[config.mk]
export PLATFORM = ihp-sg13g2
export DESIGN_NAME = tx_packet_scheduler
export DESIGN_NICKNAME = d
export VERILOG_FILES = /design/src/rtl/tx_packet_scheduler_pkg.sv /design/src/rtl/tx_gap_timer.sv /design/src/rtl/tx_packet_scheduler.sv
export SDC_FILE = /design/constraint.sdc
export NUM_CORES = 1
export LEC_CHECK = 0
export BUFFER_PORTS_ARGS = -buffer_cell sg13g2_buf_2
export CORE_ASPECT_RATIO = 1.25
export CORE_MARGIN = 20
export CORE_UTILIZATION = 50
export DETAILED_ROUTE_END_ITERATION = 6
export PLACE_DENSITY = 0.84
export SETUP_SLACK_MARGIN = 0.05
export SYNTH_ARGS = -nofsm -noshare
export SYNTH_HDL_FRONTEND = slang
export SYNTH_SLANG_ARGS = --single-unit
[constraint.sdc]
create_clock -name mon_clk -period 1.5 [get_ports mon_clk]
set_input_delay 0.225 -clock mon_clk [delete_from_list [all_inputs] [get_ports mon_clk]]
set_output_delay 0.225 -clock mon_clk [all_outputs]
set_load 0.1 [all_outputs]
[src/rtl/tx_packet_scheduler_pkg.sv]
// Shared types and constants for the TX packet scheduler.
// The optional keyboard starvation guard is enabled with TX_SCHED_STARVE_GUARD_EN.
package tx_packet_scheduler_pkg;

  typedef enum logic [2:0] {
    IDLE       = 3'd0,
    LAUNCH     = 3'd1,
    WAIT_START = 3'd2,
    WAIT_DONE  = 3'd3,
    GAP        = 3'd4
  } tx_state_e;

  localparam logic [1:0] GRANT_NONE  = 2'd0;
  localparam logic [1:0] GRANT_PWR   = 2'd1;
  localparam logic [1:0] GRANT_AUDIO = 2'd2;
  localparam logic [1:0] GRANT_KB    = 2'd3;

  localparam logic [7:0] OP_POWER_ON = 8'hC0;
  localparam logic [7:0] OP_AUDIO    = 8'h07;
  localparam logic [7:0] OP_KB       = 8'hC5;

  // Cycles WAIT_START tolerates without send_busy before assuming the sender absorbed the packet.
  localparam int unsigned START_TIMEOUT = 8;
  localparam int unsigned START_CNT_W   = $clog2(START_TIMEOUT);
  localparam logic [START_CNT_W-1:0] START_LAST = START_CNT_W'(START_TIMEOUT - 1);

  function automatic logic [39:0] kb_packet(input logic is_mouse, input logic [15:0] data);
    return {OP_KB, 7'b0, is_mouse, data, 8'h00};
  endfunction

endpackage

[src/rtl/tx_gap_timer.sv]
// Inter-packet gap countdown: load arms CYCLES, done flags the last counting cycle.
// The counter saturates at zero and never wraps.
module tx_gap_timer #(
  parameter int unsigned CYCLES = 40
) (
  input  logic mon_clk,
  input  logic reset,
  input  logic load,
  input  logic count,
  output logic done
);

  localparam int unsigned W = (CYCLES > 0) ? $clog2(CYCLES + 1) : 1;
  localparam logic [W-1:0] LOAD_VAL = W'(CYCLES);

  logic [W-1:0] remaining;

  always_ff @(posedge mon_clk) begin
    if (reset) begin
      remaining <= '0;
    end else if (load) begin
      remaining <= LOAD_VAL;
    end else if (count && (remaining != '0)) begin
      remaining <= remaining - W'(1);
    end
  end

  assign done = count && (remaining <= W'(1));

endmodule

[src/rtl/tx_packet_scheduler.sv]
// Fixed-priority scheduler launching power-on, audio and keyboard packets to a serial sender.
// Define TX_SCHED_STARVE_GUARD_EN to let a waiting keyboard word overtake repeated audio grants.
module tx_packet_scheduler
  import tx_packet_scheduler_pkg::*;
#(
  parameter int unsigned GAP_CYCLES   = 40,
  parameter int unsigned STARVE_LIMIT = 4
) (
  input  logic        mon_clk,
  input  logic        reset,
  input  logic        audio_req,
  input  logic        power_on,
  input  logic        kb_ready,
  input  logic        kb_is_mouse,
  input  logic [15:0] kb_data,
  output logic        kb_retrieved,
  input  logic        send_busy,
  output logic [39:0] out_data,
  output logic        out_valid,
  output logic [1:0]  grant_id,
  output tx_state_e   dbg_state
);

  // Handshake: out_valid is a single-cycle strobe with out_data/grant_id already stable;
  // the sender answers with send_busy (optional) and there is no back-pressure on the strobe.

  tx_state_e state, state_nx;

  logic                   pend_pwr, pend_audio;
  logic                   kb_outstanding;
  logic                   kb_pending;
  logic                   starve_hit;
  logic [1:0]             pick;
  logic [39:0]            pick_data;
  logic [1:0]             grant_q;
  logic [39:0]            out_data_q;
  logic [START_CNT_W-1:0] start_cnt;
  logic                   gap_load, gap_count, gap_done;
  logic                   launching;

  assign kb_pending = kb_ready && !kb_outstanding;
  assign launching  = (state == LAUNCH);

`ifdef TX_SCHED_STARVE_GUARD_EN
  localparam int unsigned AGE_W = (STARVE_LIMIT > 0) ? $clog2(STARVE_LIMIT + 1) : 1;

  logic [AGE_W-1:0] age;

  assign starve_hit = (age >= AGE_W'(STARVE_LIMIT));

  always_ff @(posedge mon_clk) begin
    if (reset) begin
      age <= '0;
    end else if (state == IDLE) begin
      if (pick == GRANT_KB) begin
        age <= '0;
      end else if ((pick == GRANT_AUDIO) && kb_pending && !starve_hit) begin
        age <= age + AGE_W'(1);
      end
    end
  end
`else
  // Strict priority: audio always beats keyboard; STARVE_LIMIT has no effect in this build.
  assign starve_hit = 1'b0 & (STARVE_LIMIT == 0);
`endif

  always_comb begin
    pick = GRANT_NONE;
    if (pend_pwr) begin
      pick = GRANT_PWR;
    end else if (pend_audio && !(kb_pending && starve_hit)) begin
      pick = GRANT_AUDIO;
    end else if (kb_pending) begin
      pick = GRANT_KB;
    end
  end

  always_comb begin
    pick_data = '0;
    case (pick)
      GRANT_PWR:   pick_data = {OP_POWER_ON, 32'h0};
      GRANT_AUDIO: pick_data = {OP_AUDIO, 32'h0};
      GRANT_KB:    pick_data = kb_packet(kb_is_mouse, kb_data);
      default:     pick_data = '0;
    endcase
  end

  always_ff @(posedge mon_clk) begin
    if (reset) begin
      state <= IDLE;
    end else begin
      state <= state_nx;
    end
  end

  always_comb begin
    state_nx  = state;
    gap_load  = 1'b0;
    gap_count = 1'b0;
    case (state)
      IDLE: begin
        if (pick != GRANT_NONE) state_nx = LAUNCH;
      end
      LAUNCH: begin
        state_nx = WAIT_START;
      end
      WAIT_START: begin
        if (send_busy) begin
          state_nx = WAIT_DONE;
        end else if (start_cnt == START_LAST) begin
          state_nx = GAP;
          gap_load = 1'b1;
        end
      end
      WAIT_DONE: begin
        if (!send_busy) begin
          state_nx = GAP;
          gap_load = 1'b1;
        end
      end
      GAP: begin
        gap_count = 1'b1;
        if (gap_done) state_nx = IDLE;
      end
      default: begin
        state_nx = IDLE;
      end
    endcase
  end

  // A pulse landing in the launch cycle wins over the clear, so it is never lost.
  always_ff @(posedge mon_clk) begin
    if (reset) begin
      pend_pwr       <= 1'b0;
      pend_audio     <= 1'b0;
      kb_outstanding <= 1'b0;
      grant_q        <= GRANT_NONE;
      out_data_q     <= '0;
      start_cnt      <= '0;
    end else begin
      pend_pwr   <= power_on  | (pend_pwr   & ~(launching && (grant_q == GRANT_PWR)));
      pend_audio <= audio_req | (pend_audio & ~(launching && (grant_q == GRANT_AUDIO)));

      if ((state == IDLE) && (pick != GRANT_NONE)) begin
        out_data_q <= pick_data;
        grant_q    <= pick;
        if (pick == GRANT_KB) kb_outstanding <= 1'b1;
      end else if ((state == GAP) && gap_done) begin
        kb_outstanding <= 1'b0;
      end

      if ((state == WAIT_START) && !send_busy) begin
        start_cnt <= start_cnt + START_CNT_W'(1);
      end else begin
        start_cnt <= '0;
      end
    end
  end

  tx_gap_timer #(
    .CYCLES(GAP_CYCLES)
  ) u_gap_timer (
    .mon_clk(mon_clk),
    .reset  (reset),
    .load   (gap_load),
    .count  (gap_count),
    .done   (gap_done)
  );

  assign out_valid    = launching;
  assign kb_retrieved = launching && (grant_q == GRANT_KB);
  assign out_data     = out_data_q;
  assign grant_id     = grant_q;
  assign dbg_state    = state;

endmodule

Yosys cells after proc, flatten, opt, wreduce, memory -nomap -nowiden
Cells that the tools add are included.
{ "classes": {"n_mux": 20, "reduce_logical": 20, "add_sub_neg": 2, "order_cmp": 1, "n_bitwise": 7, "n_eq_ne": 16} }
{ "op_table": {"columns": ["operator", "n"], "rows": [
  ["40-bit one-hot mux with 3 select lines", 1],
  ["3-bit two-way mux", 5],
  ["3-bit one-hot mux with 5 select lines", 1],
  ["6-bit two-way mux", 2],
  ["1-bit logical AND", 9],
  ["2-bit == test, second input constant", 4],
  ["1-bit two-way mux", 7],
  ["3-bit by 2-bit == test with 1-bit output, second input constant", 2],
  ["3-bit == test, second input constant", 2],
  ["6-bit by 1-bit <= comparator with 1-bit output, second input constant", 1],
  ["2-bit two-way mux", 3],
  ["2-bit inequality test, second input constant", 3],
  ["2-bit nonzero test", 3],
  ["6-bit nonzero test", 1],
  ["6-bit by 1-bit subtractor with 6-bit output, second input constant", 1],
  ["2-bit by 1-bit == test with 1-bit output, second input constant", 2],
  ["4-bit AND reduction", 1],
  ["2-bit OR reduction", 2],
  ["3-bit by 1-bit adder with 3-bit output, second input constant", 1],
  ["3-bit by 1-bit == test with 1-bit output, second input constant", 1],
  ["3-bit zero test", 1],
  ["3-bit inequality test, second input constant", 1],
  ["1-bit inverter", 3],
  ["1-bit AND", 2],
  ["other kinds (5)", 7]
]} }
{ "word_totals": {"word_cells": 75, "regBits": 57} }

Depth between registers and ports, before layout
Gate-level depths: netlist of run 1.
{ "depth": {"word_depth": 9, "ltp_mapped": 6, "ltp_nobuf": 4} }

Hierarchy
Synthesis of run 1 repeated with hierarchy kept, for this count alone.
{ "unflattened": {"cells_unflattened": 206, "hier_area_um2": 3195.1} }
{ "modules_own_cells": {"columns": ["module", "cells_per_inst", "area_per_inst_um2", "n_inst"], "rows": [
  ["tx_packet_scheduler", 170, 2612.7, 1],
  ["tx_gap_timer", 36, 582.4, 1]
]} }

Worst setup path before layout of run 1
Ideal clock, no wire load.
{ "synth_timing": {"kind": "register to output", "start": "register state[0] (netlist: dbg_state[0])", "end": "output port kb_retrieved", "path_buffers": 0, "path_stages_with_launch": 3, "setup_slack_ps": -483, "t_arrival_ps": 1758, "cell_sequence": "dfrbpq_1 > nand3b_1 > nor3_1"} }
{ "synth_between": {"elab_chain_cells": 2} }
{ "synth_lines": {"columns": ["item", "line_no", "text"], "rows": [
  ["start: declaration", "tx_packet_scheduler.sv:27", "tx_state_e state, state_nx;"],
  ["start signal: assignment", "tx_packet_scheduler.sv:92", "state <= state_nx;"],
  ["3-bit by 1-bit == test with 1-bit output", "tx_packet_scheduler.sv:42", "assign launching = (state == LAUNCH);"],
  ["1-bit logical AND", "tx_packet_scheduler.sv:171", "assign kb_retrieved = launching && (grant_q == GRANT_KB);"],
  ["end: declaration", "tx_packet_scheduler.sv:16", "output logic kb_retrieved,"]
]} }
Every way passes these cells.

Worst setup path in the final report of run 1
{ "layout_timing": {"start": "register state[1] (netlist: dbg_state[1])", "end": "output port kb_retrieved"} }
Same word-level chain as after synthesis.

==> impl_metrics.env, run 1 <==
export IMPL_status="finished clean"
export IMPL_crit_family="simple AND/OR/NAND/NOR gates"
export IMPL_pin_count=70
export IMPL_synthCells=197
export IMPL_crit_fanout=6
export IMPL_drtIter0Drc=48
export IMPL_reg2reg_from="dbg_state[2]"
export IMPL_grt_pass1_vias=1428
export IMPL_timing_final_crit_share_pct=83.1
export IMPL_die_w_um=111
export IMPL_place_gp_congestion=0.542
export IMPL_drive_gt1_share_pct=22.5
export IMPL_path_buf_inv=2
export IMPL_totalWireLength_um=5960
export IMPL_cts_root_buf="buf_4"
export IMPL_use_metal4_pct=0
export IMPL_grt_ovfl_total=0
export IMPL_hp_class="primary input to flip-flop"
export IMPL_grtUsagemetal3_pct=9.02
export IMPL_dp_hpwl_um=4980
export IMPL_die_area_mm2=0.0142
export IMPL_core_area_mm2=0.00583
export IMPL_fmax_mhz=803
export IMPL_grt_use_total_pct=6.14
export IMPL_slowest_delay_ns=0.24
export IMPL_cp_required_ns=1.27
export IMPL_seq_area_mm2=0.00172
export IMPL_drv_fanout=0
export IMPL_worst_pin_slew_ns=0.342
export IMPL_rsz0062_at_grt="false"
export IMPL_slew_violations=0
export IMPL_end_kind="primary output"
export IMPL_cts_tree="done"
export IMPL_antenna_found_initial=0
export IMPL_fin_tns_setup_ns=0
export IMPL_yosys_warnings=1
export IMPL_period_minus_slack_ns=1.25
export IMPL_fin_skew_ns=0.00274
export IMPL_htreeDepth=3
export IMPL_grt_max_degree=9
export IMPL_cts_buffer_depth=2
export IMPL_clk_latency_ns=0.22
export IMPL_synth_largest_area_cell="dfrbpq_1"
export IMPL_setup_worst_path_start="dbg_state[1]"
export IMPL_antenna_violating_nets_post_route=0
export IMPL_nets=316
export IMPL_synth_cell_area_mm2=0.00311
export IMPL_path_class="flip-flop to primary output"
export IMPL_nFillCells=293
export IMPL_initial_core_util_pct=53.3
export IMPL_finalHoldViolations=0
export IMPL_remaining_drc_errors=0
export IMPL_multi_input_area_mm2=0.00101
export IMPL_routed_via_density=4.67
export IMPL_holdCritStartpoint="kb_data[14]"
export IMPL_area_delta_synth_final_pct=27.6
export IMPL_maxCapViolations=0
export IMPL_ys_seq_area_share_pct=55.2
export IMPL_setup_viol=0
export IMPL_syn_avg_cell_area_um2=15.8
export IMPL_n_tap_cell=0
export IMPL_slowest_stage="buf_2"
export IMPL_vias=1392
export IMPL_drtPass1Iterations=4
export IMPL_grt_util_metal2_pct=16.6
export IMPL_timing_critical_path_cells="inv_1 -> nand3b_1 -> nor3_2 -> buf_2"
export IMPL_antennaDiodeCount=0
export IMPL_finalPower_mw=2.34
export IMPL_cts_made_buffers=9
export IMPL_wl_per_cell_um=20.0
export IMPL_relSlewSlack_pct=86.4
export IMPL_worst_ep_arrival_time_ns=1.02
export IMPL_leakage_nw=135
export IMPL_mostFrequentLayoutCells="buf_2 (52), tiehi (35), dfrbpq_1 (32)"
export IMPL_row_count=22
export IMPL_powerDensity_mw_per_mm2=591
export IMPL_grt_pass1_wl_um=9170
export IMPL_synth_cell_types=27
export IMPL_cts_hold_buffers=0
export IMPL_startpoint_type="flip-flop"
export IMPL_mostFrequentLayoutCell="buf_2"
export IMPL_grt_busiest_layer="Metal2"
export IMPL_ys_seq_elements=35
export IMPL_max_vdd_ir_drop_mv=9.84
export IMPL_cts_sinks=35
export IMPL_die_y_um=128
export IMPL_synth_area_top_cells="dfrbpq_1 (55%), o21ai_1 (7.3%), nand2_1 (6.1%)"
export IMPL_synth_top_area_share_pct=55.2
export IMPL_clkTransAtPathRegs_ns=0.04
export IMPL_portBuffers=51
## cell type report
type	instances	share of cell area, %
sequential	35	43.4
multi-input combinational	108	25.5
timing repair buffer	61	13.6
tie	53	9.71
clock buffer	11	3.66
inverter	25	3.43
clock inverter	5	0.687
## per-layer routing
layer / share of wire [%] / routed length (µm)
Metal4: 1.4 / 83
Metal3: 41 / 2440
Metal2: 58 / 3430
Metal5: 0 / 0
## report_power, final
part | switching, mW | internal [mW]
Combinational | 0.430 | 0.0950
Clock | 0.217 | 0.244
Sequential | 0.0272 | 1.33
Total | 0.674 | 1.67
## synthesized netlist by cell type, drive strengths merged
library cell and count:
nand3 3, a22oi 1, xnor2 1, mux2 3, nand3b 1, tielo 1
a21oi 9, inv 25, dfrbpq 35, and2 2, nor2b 4, nor3 6
o21ai 25, nand2 27, nor2 10, tiehi 1, or3 1, nor4 1
a221oi 5, nand4 1, buf 27, or2 2, nand2b 5, xor2 1
## final timing paths
| check | end | slack (ns) | depth (start not counted) |
|---|---|---|---|
| worst max-delay path | kb_retrieved | 0.25 | 4 |
| worst min-delay path | out_data[22] | 0.16 | 3 |
| worst max register to register | out_data[24] | 0.27 | 5 |
| worst min register to register | out_data[21] | 0.30 | 2 |
## sequential cells by signal, summed over array words and instances (netlist names)
register and count:
out_data 19, u_gap_timer.remaining 6, dbg_state 3, start_cnt 3
grant_id 1, kb_outstanding 1, pend_audio 1, pend_pwr 1
## metrics by stage
step | instance area (µm²) | setup slack, ns | hold WS (ns) | util [%] | instances
4_1_cts | 3950 | 0.139 | 0.148 | 67.7 | 296
2_1_floorplan | 3490 | 0.132 | 0.267 | - | 248
6_report | 3960 | 0.254 | 0.158 | 68.0 | 298
3_5_place_dp | 3780 | 0.263 | 0.291 | 64.8 | 280
3_3_place_gp | 3780 | 0.322 | 0.282 | 64.8 | 280
5_1_grt | 3960 | 0.148 | 0.132 | 68.0 | 298
## logic make-up (layout without fill, tap and decap cells)
group	count (synthesis)	count (layout)	synth area share [%]
simple gates	63	63	17.1
mux	3	3	1.75
other cells	2	53	0.467
xor+xnor	2	2	0.935
compound gates	40	40	12.6
flops	35	35	55.2
buf+inv	52	102	12.0
## worst reg2reg max path: stages, from the launching register on
cell and delay, ns:
dfrbpq_2 0.22, or3_1 0.18, nor4_2 0.32, buf_2 0.22
nand2_1 0.09, o21ai_1 0.07
## what timing repair did
action                     CTS  global route
gates resized for setup      0             0
setup buffers                0             2
setup endpoints to repair    0             1
No activity file was read; power rests on OpenSTA's default activity.
==> run 2, diff against run 1 <==
Settings changed: ABC_AREA set to 1.
Clock period 1.5 ns to 1.3 ns, I/O delays scaled along.
==> impl_metrics.env, run 2 <==
export IMPL_status="finished clean"
export IMPL_antenna_violating_nets_post_route=0
export IMPL_die_y_um=130
export IMPL_setup_viol=0
export IMPL_worstHoldPathCells=3
export IMPL_totalWireLength_um=6370
export IMPL_mostFrequentLayoutCell="buf_2"
export IMPL_syn_avg_cell_area_um2=15.4
export IMPL_worst_pin_slew_ns=0.234
export IMPL_n_tap_cell=0
export IMPL_leakage_nw=148
export IMPL_synth_cell_area_mm2=0.00322
export IMPL_ys_seq_elements=35
export IMPL_grt_pass1_vias=1415
export IMPL_clk_latency_ns=0.22
export IMPL_timing_critical_path_cells="inv_4 -> nand3_1 -> inv_1 -> nand2_2 -> buf_2 -> a22oi_1 -> nor2_1"
export IMPL_max_vdd_ir_drop_mv=12.0
export IMPL_fin_skew_ns=0.00521
export IMPL_synthTopCellsByCount="dfrbpq_1 (35), nand2_1 (31), buf_1 (25)"
export IMPL_row_count=23
export IMPL_synth_area_top_cells="dfrbpq_1 (53%), nand2_1 (7.0%), buf_1 (5.6%)"
export IMPL_wl_per_cell_um=20.8
export IMPL_slowest_stage="dfrbpq_2"
export IMPL_holdCritStartpoint="power_on"
export IMPL_slowest_delay_ns=0.21
export IMPL_dp_hpwl_um=5200
export IMPL_drv_fanout=0
export IMPL_startpoint_type="flip-flop"
export IMPL_finalHoldViolations=0
export IMPL_clkTransAtPathRegs_ns=0.04
export IMPL_relSlewSlack_pct=90.7
export IMPL_antenna_found_initial=0
export IMPL_nets=325
export IMPL_synth_top_area_share_pct=53.2
export IMPL_r2r_end="out_data[22]"
export IMPL_ys_seq_area_share_pct=53.2
export IMPL_period_minus_slack_ns=1.14
export IMPL_fin_hold_ws_ns=0.135
export IMPL_synthCells=209
export IMPL_cts_made_buffers=9
export IMPL_synth_largest_area_cell="dfrbpq_1"
export IMPL_place_area_mm2=0.00391
export IMPL_rsz0062_at_grt="false"
export IMPL_crit_fanout=8
export IMPL_remaining_drc_errors=0
export IMPL_vias=1434
export IMPL_hp_class="primary input to flip-flop"
export IMPL_cts_sinks=35
export IMPL_yosys_warnings=1
export IMPL_drive_gt1_share_pct=30.0
export IMPL_grt_pass1_wl_um=9630
export IMPL_fin_tns_setup_ns=0
export IMPL_drtIter0Drc=88
export IMPL_r2r_cells=7
export IMPL_end_kind="flip-flop"
export IMPL_worstHoldEndpoint="pend_pwr"
export IMPL_core_area_mm2=0.00622
export IMPL_area_delta_synth_final_pct=26.9
export IMPL_htreeDepth=3
export IMPL_pin_count=70
export IMPL_grt_max_degree=9
export IMPL_fin_area_mm2=0.00409
export IMPL_drtPass1Iterations=4
export IMPL_crit_family="simple AND/OR/NAND/NOR gates"
export IMPL_mostFrequentLayoutCells="buf_2 (53), tiehi (35), dfrbpq_1 (32)"
export IMPL_die_w_um=112
export IMPL_initial_core_util_pct=51.8
export IMPL_antennaDiodeCount=0
export IMPL_powerDensity_mw_per_mm2=849
export IMPL_synth_most_common_cell="dfrbpq_1"
export IMPL_worst_ep_arrival_time_ns=1.24
export IMPL_cp_required_ns=1.40
export IMPL_rrSetupSlack_ns=0.16
export IMPL_path_class="flip-flop to flip-flop"
export IMPL_reg2reg_from="dbg_state[0]"
export IMPL_cts_tree="done"
export IMPL_slew_violations=0
export IMPL_ys_flop_type="dfrbpq_1"
export IMPL_fmax_mhz=873
export IMPL_die_area_mm2=0.0145
export IMPL_synth_cell_types=25
export IMPL_cts_root_buf="buf_4"
export IMPL_timing_final_crit_share_pct=88.1
export IMPL_path_buf_inv=3
export IMPL_postCtsSetupBuffers=0
export IMPL_grt_ovfl_total=0
export IMPL_place_gp_congestion=0.517
export IMPL_largest_reg_flops=19
export IMPL_maxCapViolations=0
export IMPL_portBuffers=51
export IMPL_routed_via_density=4.67
export IMPL_cts_buffer_depth=2
export IMPL_grt_use_total_pct=6.21
## run 2: kinds of logic (layout without fill, tap and decap cells)
kind of cell | Yosys count | in the layout | share of synthesized area [%]
other | 2 | 53 | 0.450
AND/OR/NAND/NOR | 88 | 88 | 22.8
flip-flops | 35 | 35 | 53.2
buffers and inverters | 44 | 91 | 9.97
AO/OA/AOI/OAI | 40 | 40 | 13.6
## run 2: worst max path at each step
stage	start	endpoint	slack, ns	cells after the start
6_report	dbg_state[0]	out_data[22]	0.16	7
3_5_place_dp	dbg_state[0]	out_data[21]	0.18	7
3_3_place_gp	dbg_state[0]	out_data[12]	0.21	7
5_1_grt	dbg_state[0]	out_data[21]	0.06	7
4_1_cts	dbg_state[0]	kb_retrieved	0.09	5
2_1_floorplan	dbg_state[0]	kb_retrieved	-0.38	4
## run 2: through the flow
| step | worst slack, ns | cells | power (mW) | util, % |
|---|---|---|---|---|
| 6_report | 0.155 | 307 | 3.47 | 65.8 |
| 5_1_grt | 0.0622 | 307 | 3.60 | 65.8 |
| 4_1_cts | 0.0946 | 307 | 3.49 | 65.7 |
| 3_5_place_dp | 0.177 | 291 | 2.95 | 62.9 |
| 3_3_place_gp | 0.208 | 291 | 2.93 | 62.9 |
| 2_1_floorplan | -0.379 | 260 | 2.75 | - |
## run 2: tightest hold or removal path, delay by kind of cell
kind	cells	cell delay [ns]
buffers and inverters	1	0.06
AOI/OAI and AO/OA	1	0.04
and+or+nand+nor	1	0.03
## run 2: final cells by class
cell class | count | area [µm²]
clock buffers | 11 | 145
clock inverters | 5 | 27.2
fillers | 335 | 2130
inverters | 17 | 102
multi-input cells | 128 | 1190
flip-flops and latches | 35 | 1720
tie cells | 53 | 385
repair buffers | 58 | 524
## run 2: power breakdown
part	internal [mW]	total [mW]	switching (mW)
Combinational	0.247	1.23	0.983
Clock	0.282	0.540	0.257
Sequential	1.63	1.70	0.0697
## run 2: layer usage
layer	routed length, µm	track usage (%)	vias to the layer above
Metal1	-	-	826
Metal2	3860	17.2	598
Metal3	2440	8.67	10
Metal4	70	0	0
Metal5	0	0	-
## run 2: what timing repair did
action | 4_1_cts | 5_1_grt
endpoints found under the setup margin | 0 | 1
gates resized for setup | 0 | 1
hold buffers | 0 | 0
==> run 3, diff against run 2 <==
Clock period 1.3 ns to 1.2 ns, I/O delays scaled along.
==> impl_metrics.env, run 3 (synthesis results as in run 2) <==
export IMPL_p_switching_mw=1.45
export IMPL_n_tap_cell=0
export IMPL_dp_hpwl_um=5380
export IMPL_portBuffers=51
export IMPL_place_gp_congestion=0.519
export IMPL_slowest_delay_ns=0.22
export IMPL_rsz0062_at_grt="true"
export IMPL_drtIter0Drc=68
export IMPL_worst_pin_slew_ns=0.228
export IMPL_mostFrequentLayoutCell="buf_2"
export IMPL_wl_per_cell_um=20.7
export IMPL_cts_sinks=35
export IMPL_maxCapViolations=0
export IMPL_die_area_mm2=0.0145
export IMPL_nets=334
export IMPL_fin_util_pct=67.3
export IMPL_fin_skew_ns=0.00529
export IMPL_finalHoldViolations=0
export IMPL_preCtsSetupSlack_ns=0.133
export IMPL_worst_ep_arrival_time_ns=0.94
export IMPL_area_delta_synth_final_pct=29.9
export IMPL_path_class="flip-flop to primary output"
export IMPL_cts_buffer_depth=2
export IMPL_leakage_nw=142
export IMPL_fmax_mhz=891
export IMPL_grt_pass1_vias=1489
export IMPL_vias=1518
export IMPL_htreeDepth=3
export IMPL_cp_required_ns=1.02
export IMPL_largest_reg_flops=19
export IMPL_totalWireLength_um=6560
export IMPL_powerDensity_mw_per_mm2=918
export IMPL_power_frac_seq_pct=48.0
export IMPL_drtPass1Iterations=4
export IMPL_clk_latency_ns=0.22
export IMPL_fin_hold_ws_ns=0.119
export IMPL_status="finished clean"
export IMPL_slowest_stage="dfrbpq_2"
export IMPL_cts_tree="done"
export IMPL_die_w_um=112
export IMPL_grt_max_degree=9
export IMPL_drv_fanout=0
export IMPL_crit_fanout=5
export IMPL_cts_root_buf="buf_4"
export IMPL_die_y_um=130
export IMPL_mostFrequentLayoutCells="buf_2 (53), tiehi (35), dfrbpq_1 (32)"
export IMPL_remaining_drc_errors=0
export IMPL_timing_critical_path_cells="inv_4 -> nor3_2 -> nand2_2 -> nor2b_2 -> buf_4"
export IMPL_pwr_share_comb_pct=36.7
export IMPL_antenna_violating_nets_post_route=0
export IMPL_max_vdd_ir_drop_mv=9.95
export IMPL_grt_ovfl_total=0
export IMPL_period_minus_slack_ns=1.12
export IMPL_hp_class="primary input to flip-flop"
export IMPL_drive_gt1_share_pct=30.1
export IMPL_initial_core_util_pct=51.8
export IMPL_pwr_share_clk_pct=15.3
export IMPL_final_cells=316
export IMPL_row_count=23
export IMPL_startpoint_type="flip-flop"
export IMPL_clkTransAtPathRegs_ns=0.04
export IMPL_dp_cells=294
export IMPL_antenna_found_initial=0
export IMPL_switching_share_pct=37.8
export IMPL_grt_pass1_wl_um=9940
export IMPL_timing_final_crit_share_pct=93.5
export IMPL_p_int_mw=2.39
export IMPL_setup_viol=0
export IMPL_layout_setup_ws_ns=0.0778
export IMPL_cts_made_buffers=9
export IMPL_routed_via_density=4.80
export IMPL_slew_violations=0
export IMPL_pin_count=70
export IMPL_end_kind="primary output"
export IMPL_core_area_mm2=0.00622
export IMPL_grt_use_total_pct=6.53
export IMPL_relSlewSlack_pct=90.9
export IMPL_antennaDiodeCount=0
==> run 3: cell count changes in the layout (fill, tap and decap cells not counted) <==
cell	before	now
buf_1	6	13
buf_4	10	11
buf_8	0	1
nor3_1	6	5
nor3_2	2	3
==> run 3: timing repair <==
action,CTS,global route
gates resized for setup,1,1
hold buffers,0,0
setup endpoints to repair,1,13
setup buffers,0,6
pin swaps,0,3
==> run 3: path summary, 6_finish.rpt <==
check | start | end | slack (ns) | cells past startpoint
max | dbg_state[0] | kb_retrieved | 0.08 | 5
min | reset | pend_pwr | 0.12 | 2
max reg2reg | dbg_state[0] | out_data[13] | 0.13 | 8
min reg2reg | start_cnt[0] | start_cnt[0] | 0.29 | 1
==> run 3: power by group through the flow <==
stage               sequential (mW)  combinational [mW]  clock, mW
floorplan                      2.23               0.744          0
global placement               1.86                1.36          0
detailed placement             1.86                1.37          0
CTS                            1.84                1.38      0.604
global route                   1.85                1.49      0.647
finish                         1.84                1.41      0.586
==> run 3: worst max-delay path, delay by kind of cell (launching register included) <==
family	cells	cell delay, ns
flops	1	0.22
simple gates	3	0.29
buf+inv	2	0.21
==> run 3: final cells by class <==
| class | instances | area (µm²) |
|---|---|---|
| clock inverters | 5 | 27.2 |
| clock buffers | 11 | 145 |
| fillers | 345 | 2030 |
| multi-input cells | 128 | 1190 |
| flip-flops and latches | 35 | 1720 |
| inverters | 17 | 102 |
| repair buffers | 67 | 613 |
| tie cells | 53 | 385 |
==> run 3: routing by layer <==
metal	wire length, µm	global-route usage (%)	up-vias
Metal3	2440	8.80	19
Metal4	80	0	0
Metal2	4040	18.5	651
Metal1	-	-	848
Metal5	0	0	-
==> run 3: per-stage QoR <==
| stage | TNS (ns) | power [mW] | instance area [µm²] |
|---|---|---|---|
| floorplan | -0.966 | 2.97 | 3610 |
| global placement | 0 | 3.21 | 3960 |
| detailed placement | 0 | 3.24 | 3960 |
| CTS | 0 | 3.82 | 4130 |
| global route | 0 | 3.99 | 4190 |
| finish | 0 | 3.84 | 4190 |
